<file path="src/rtl/pwm_pkg.sv">
// Shared definitions for the RGBW PWM frame scheduler.
package pwm_pkg;

    localparam int DEF_W    = 8;
    localparam int DEF_N_CH = 4;
    localparam int DEF_TOP  = 254;

    typedef enum logic [1:0] {
        ST_IDLE  = 2'd0,
        ST_RUN   = 2'd1,
        ST_DRAIN = 2'd2
    } state_t;

    function automatic logic is_busy(state_t s);
        return (s == ST_RUN) || (s == ST_DRAIN);
    endfunction

endpackage

</file>
<file path="src/rtl/pwm_compare_ch.sv">
// One PWM channel: registered unsigned cnt < duty compare, forced low when disabled.
module pwm_compare_ch #(
    parameter int W = 8
) (
    input  logic         clk,
    input  logic         reset,
    input  logic         en,
    input  logic [W-1:0] cnt,
    input  logic [W-1:0] duty,
    output logic         pwm
);

    always_ff @(posedge clk or posedge reset) begin
        if (reset) begin
            pwm <= 1'b0;
        end else begin
            pwm <= en && (cnt < duty);
        end
    end

endmodule

</file>
<file path="src/rtl/pwm_frame_scheduler.sv">
// Frame sequencer: prescaler tick, frame counter, run/drain FSM and
// double-buffered duty registers that only change on frame boundaries.
module pwm_frame_scheduler
    import pwm_pkg::*;
#(
    parameter int W    = DEF_W,
    parameter int N_CH = DEF_N_CH,
    parameter int TOP  = DEF_TOP
) (
    input  logic              clk,
    input  logic              reset,
    input  logic              clk_presc,
    input  logic              run,
    input  logic              upd_valid,
    input  logic [N_CH*W-1:0] upd_duty,
    output logic              upd_ready,
    output logic [N_CH-1:0]   pwm,
    output logic              frame_start,
    output logic              busy
);

    localparam logic [W-1:0] TOP_V = W'(TOP);

    state_t            state;
    state_t            state_n;
    logic              presc_q;
    logic              tick;
    logic              wrap;
    logic              apply;
    logic              xfer;
    logic              fs_n;
    logic [W-1:0]      cnt;
    logic [W-1:0]      cnt_n;
    logic [N_CH*W-1:0] duty_act;
    logic [N_CH*W-1:0] shadow;
    logic              shadow_full;

    assign tick      = clk_presc & ~presc_q;
    assign wrap      = tick && (cnt == TOP_V);
    assign busy      = is_busy(state);
    assign upd_ready = ~shadow_full;
    assign xfer      = upd_valid & upd_ready;

    always_comb begin
        state_n = state;
        cnt_n   = cnt;
        fs_n    = 1'b0;
        apply   = 1'b0;
        unique case (state)
            ST_IDLE: begin
                cnt_n = '0;
                if (run) begin
                    state_n = ST_RUN;
                    fs_n    = 1'b1;
                    apply   = 1'b1;
                end
            end
            ST_RUN: begin
                if (tick) cnt_n = wrap ? '0 : cnt + 1'b1;
                if (wrap) begin
                    fs_n  = 1'b1;
                    apply = 1'b1;
                end
                if (!run) state_n = ST_DRAIN;
            end
            ST_DRAIN: begin
                if (tick) cnt_n = wrap ? '0 : cnt + 1'b1;
                // The drain frame always completes; run is only sampled at its wrap.
                if (wrap) begin
                    apply = 1'b1;
                    if (run) begin
                        state_n = ST_RUN;
                        fs_n    = 1'b1;
                    end else begin
                        state_n = ST_IDLE;
                    end
                end
            end
            default: begin
                state_n = ST_IDLE;
                cnt_n   = '0;
            end
        endcase
    end

    always_ff @(posedge clk or posedge reset) begin
        if (reset) begin
            state       <= ST_IDLE;
            cnt         <= '0;
            presc_q     <= 1'b0;
            frame_start <= 1'b0;
            duty_act    <= '0;
            shadow      <= '0;
            shadow_full <= 1'b0;
        end else begin
            state       <= state_n;
            cnt         <= cnt_n;
            presc_q     <= clk_presc;
            frame_start <= fs_n;
            // A transfer can only happen with the shadow empty, so the two never collide.
            if (apply && shadow_full) begin
                duty_act    <= shadow;
                shadow_full <= 1'b0;
            end else if (xfer) begin
                shadow      <= upd_duty;
                shadow_full <= 1'b1;
            end
        end
    end

    for (genvar i = 0; i < N_CH; i++) begin : g_ch
        pwm_compare_ch #(.W(W)) u_ch (
            .clk   (clk),
            .reset (reset),
            .en    (busy),
            .cnt   (cnt),
            .duty  (duty_act[i*W +: W]),
            .pwm   (pwm[i])
        );
    end

endmodule

</file>
<file path="config.mk">
export PLATFORM = asap7
export DESIGN_NAME = pwm_frame_scheduler
export DESIGN_NICKNAME = d
export VERILOG_FILES = /design/src/rtl/pwm_pkg.sv /design/src/rtl/pwm_compare_ch.sv /design/src/rtl/pwm_frame_scheduler.sv
export SDC_FILE = /design/constraint.sdc
export NUM_CORES = 1
export LEC_CHECK = 0
export BUFFER_PORTS_ARGS = -buffer_cell BUFx2_ASAP7_75t_R
export CAP_MARGIN = 20
export CORE_MARGIN = 1
export CORE_UTILIZATION = 50
export CORNER = WC
export CTS_BUF_LIST = BUFx2_ASAP7_75t_R
export DETAILED_ROUTE_END_ITERATION = 8
export HOLD_SLACK_MARGIN = 8.0
export PLACE_DENSITY = 0.67
export RECOVER_POWER = 50
export REMOVE_ABC_BUFFERS = 1
export SLEW_MARGIN = 20
export SYNTH_ARGS = -nofsm -noshare
export SYNTH_HDL_FRONTEND = slang
export SYNTH_SLANG_ARGS = --single-unit
</file>
<file path="constraint.sdc">
# times in ps, capacitances in fF
create_clock -name clk -period 490 [get_ports clk]
set_clock_uncertainty 15 [all_clocks]
set_input_delay 49 -clock clk [delete_from_list [all_inputs] [get_ports clk]]
set_output_delay 49 -clock clk [all_outputs]
set_load 2 [all_outputs]
</file>
==> results.cfg <==
[outcome]
outcome = complete, but fails checks
failed_checks = max-slew violations

[clocking]
clock_sinks = 81
worstSkewPairLatency_ps = 99
clockBufferDepth = 2
ctsResizeCount = 0
h-tree-depth = 3
cts-root-buf = BUFx2
cts_buffers = 9
clk_pin_slew_ps = 60
tritoncts = built

[run]
max-cap-violations = 0

[worst_setup_path]
path_class = reg2reg
reg2reg_from = cnt[3]$_DFFE_PP0P_
end_kind = flip-flop
cp_data_arrival_time_ps = 520
rr_endpoint = duty_act[1]$_DFFE_PP0P_
worstPathRequired_ps = 541
critical_path.startpoint = cnt[3]$_DFFE_PP0P_
r2r_cells = 6
crit_fanout = 22
rrSetupSlack_ps = 21
start_kind = flip-flop

[layout]
drive_gt1_share_pct = 47.62
finalNetCount = 641
fillers = 624
insertedDiodeCount = 0
instances_no_fill = 689
seq_area_sq_um = 30.71
synthToLayoutAreaGrowth_pct = 27.90
multi_input_area_sq_um = 24.87

[sta]
min_period_ps = 469.3
max-slew-margin-rel_pct = -76.56
fin_hold_ws_ps = 34.27
hold_viol_final = 0
rsz0062_at_grt = false
final-setup-viol-count = 0
finalCritPeriodShare_pct = 95.77
worst_slew_pin_slew_ps = 565.0
max_freq_mhz = 2131
maxSlewViolCount = 43
fin_ws_ps = 20.73

[floorplan]
die_w_um = 12.93
dieArea_sq_um = 167.2
row_count = 40
design.core.area_sq_um = 117.2
start_util_pct = 50.96
die_h_um = 12.93
ioPinCount = 44

[detailed_routing]
drt-total-wl_um = 1097
num_vias = 4257
drt-initial-drc-count = 86
first_pass_iters = 4
vias_per_cell = 6.179
drtAntennaViolNets = 0
wl_per_cell_um = 1.592
drc = 0

[power]
power_density_mw_per_mm2 = 5179
power_leakage_nw = 775.6
vdd.ir_drop.worst_uv = 2614

[grt]
grt-busiest-layer = M2
grtUsageTotal_pct = 8.428
m4_usage_pct = 1.924
grt_overflow = 0
grtUsagem3_pct = 17.21
grt_pass1_wl_um = 1821
grt_util_m2_pct = 19.12
grt_max_degree = 43
grt_pass1_vias = 4054

[synthesis]
synthCells = 376
yosys.area.top_type_share_pct = 51.40
yosys.area.top_type = DFFASRHQNx1
syn_avg_cell_area_sq_um = 0.1589
ys_ff_latch = 81
ys_warn_count = 1
synthTopCellsByArea = DFFASRHQNx1 51%, OA21x2 12%, AOI21x1 6.8%
syn_area_sq_um = 59.73
ys_types = 27
synth_seq_area_share_pct = 51.40

[min_path]
whs_endpoint = presc_q$_DFF_PP0_
min_path_cells = 5
min-delay-start = clk_presc
hold_class = in2reg

[placement]
place_hpwl_um = 729.8
io_buffer_count = 43
place_congestion = 0.5566
pre_cts_slack_ps = 33.51
dp.cells = 567
## placed cells by master (no fill, tap or decap), types with 5 or more instances in the layout
cell type / netlist / final
OAI21x1: 8 / 8
AND3x1: 5 / 5
OR2x2: 6 / 6
AO22x1: 7 / 7
OA21x2: 70 / 70
BUFx2: 21 / 173
NAND2x1: 42 / 42
MAJx2: 6 / 6
AND2x2: 7 / 7
AO21x1: 9 / 9
DFFASRHQNx1: 81 / 81
AOI21x1: 35 / 35
INVx1: 33 / 33
XOR2x2: 9 / 9
TIEHIx1: 1 / 81
## registers in the layout, indices dropped and copies added, names as in the netlist
| register | cells |
|---|---|
| duty_act | 32 |
| shadow | 32 |
| cnt | 8 |
| g_ch.u_ch.pwm | 4 |
| state | 2 |
| frame_start | 1 |
| presc_q | 1 |
| shadow_full | 1 |
## logic make-up (layout without fill, tap and decap cells)
family          Yosys count  in the layout  synth area share, %
simple gates             69             69                10.40
other cells               1             81              0.07322
buf+inv                  63            216                6.883
flops                    81             81                51.40
compound gates          143            143                26.43
xor+xnor                 13             13                3.490
fa+ha+maj                 6              6                1.318
## layer usage
metal	routed length, um	vias up
M4	98	34
M5	35	0
M1	-	1637
M7	0	-
M2	399	2344
M6	0	0
M3	564	242
## synthesized netlist by cell type
cell type    count
AND2x2           7
AND3x1           5
AO21x1           9
AO221x1          4
AO22x1           7
AOI21x1         35
AOI22x1          4
BUFx2           21
BUFx3            2
BUFx4f           2
BUFx6f           5
DFFASRHQNx1     81
INVx1           33
MAJx2            6
NAND2x1         42
NOR2x2           1
OA211x2          4
OA21x2          70
OAI21x1          8
OAI22x1          2
OR2x2            6
OR3x1            2
OR4x1            4
OR5x1            2
TIEHIx1          1
XNOR2x2          4
XOR2x2           9
## timing repair
item / in CTS / in global routing
setup buffers: 0 / 0
hold buffers: 87 / 19
hold endpoints to repair: 77 / 19
## where the power goes
group / total, W / internal (W) / switching (W)
Combinational: 0.000128 / 0.0000700 / 0.0000578
Sequential: 0.000197 / 0.000175 / 0.0000219
Clock: 0.0000700 / 0.0000200 / 0.0000500
Total: 0.000396 / 0.000265 / 0.000130
## stage by stage
step                util [%]  power (W)  instance area, sq um  TNS (ps)
floorplan                  -  0.0002908                 60.57    -11896
global placement       57.72  0.0003101                 67.67         0
detailed placement     57.72  0.0003112                 67.67         0
CTS                    64.08  0.0003933                 75.12         0
global route           65.17  0.0004102                 76.40         0
finish                 65.17  0.0003957                 76.40         0
## worst max-delay path, cell delays in order, from the launching register on
cell         delay [ps]
DFFASRHQNx1         104
OR4x1                62
OR5x1                81
OA21x2               59
BUFx6f               48
OA21x2               45
AOI21x1              18
## worst max path at each step
| stage | to | cells after the start |
|---|---|---|
| detailed placement | duty_act[13]$_DFFE_PP0P_ | 6 |
| global route | duty_act[20]$_DFFE_PP0P_ | 5 |
| CTS | duty_act[12]$_DFFE_PP0P_ | 6 |
| global placement | duty_act[7]$_DFFE_PP0P_ | 6 |
| finish | duty_act[1]$_DFFE_PP0P_ | 6 |
| floorplan | shadow[0]$_DFFE_PP0P_ | 2 |
## area by class of cell
type,instances,area share (%)
tie cells,81,4.637
flip-flops and latches,81,40.19
multi-input cells,231,32.56
repair buffers,167,16.22
clock buffers,11,1.050
well taps,80,3.053
clock inverters,5,0.4008
inverters,33,1.889
Power figures use the tool's default switching activity.
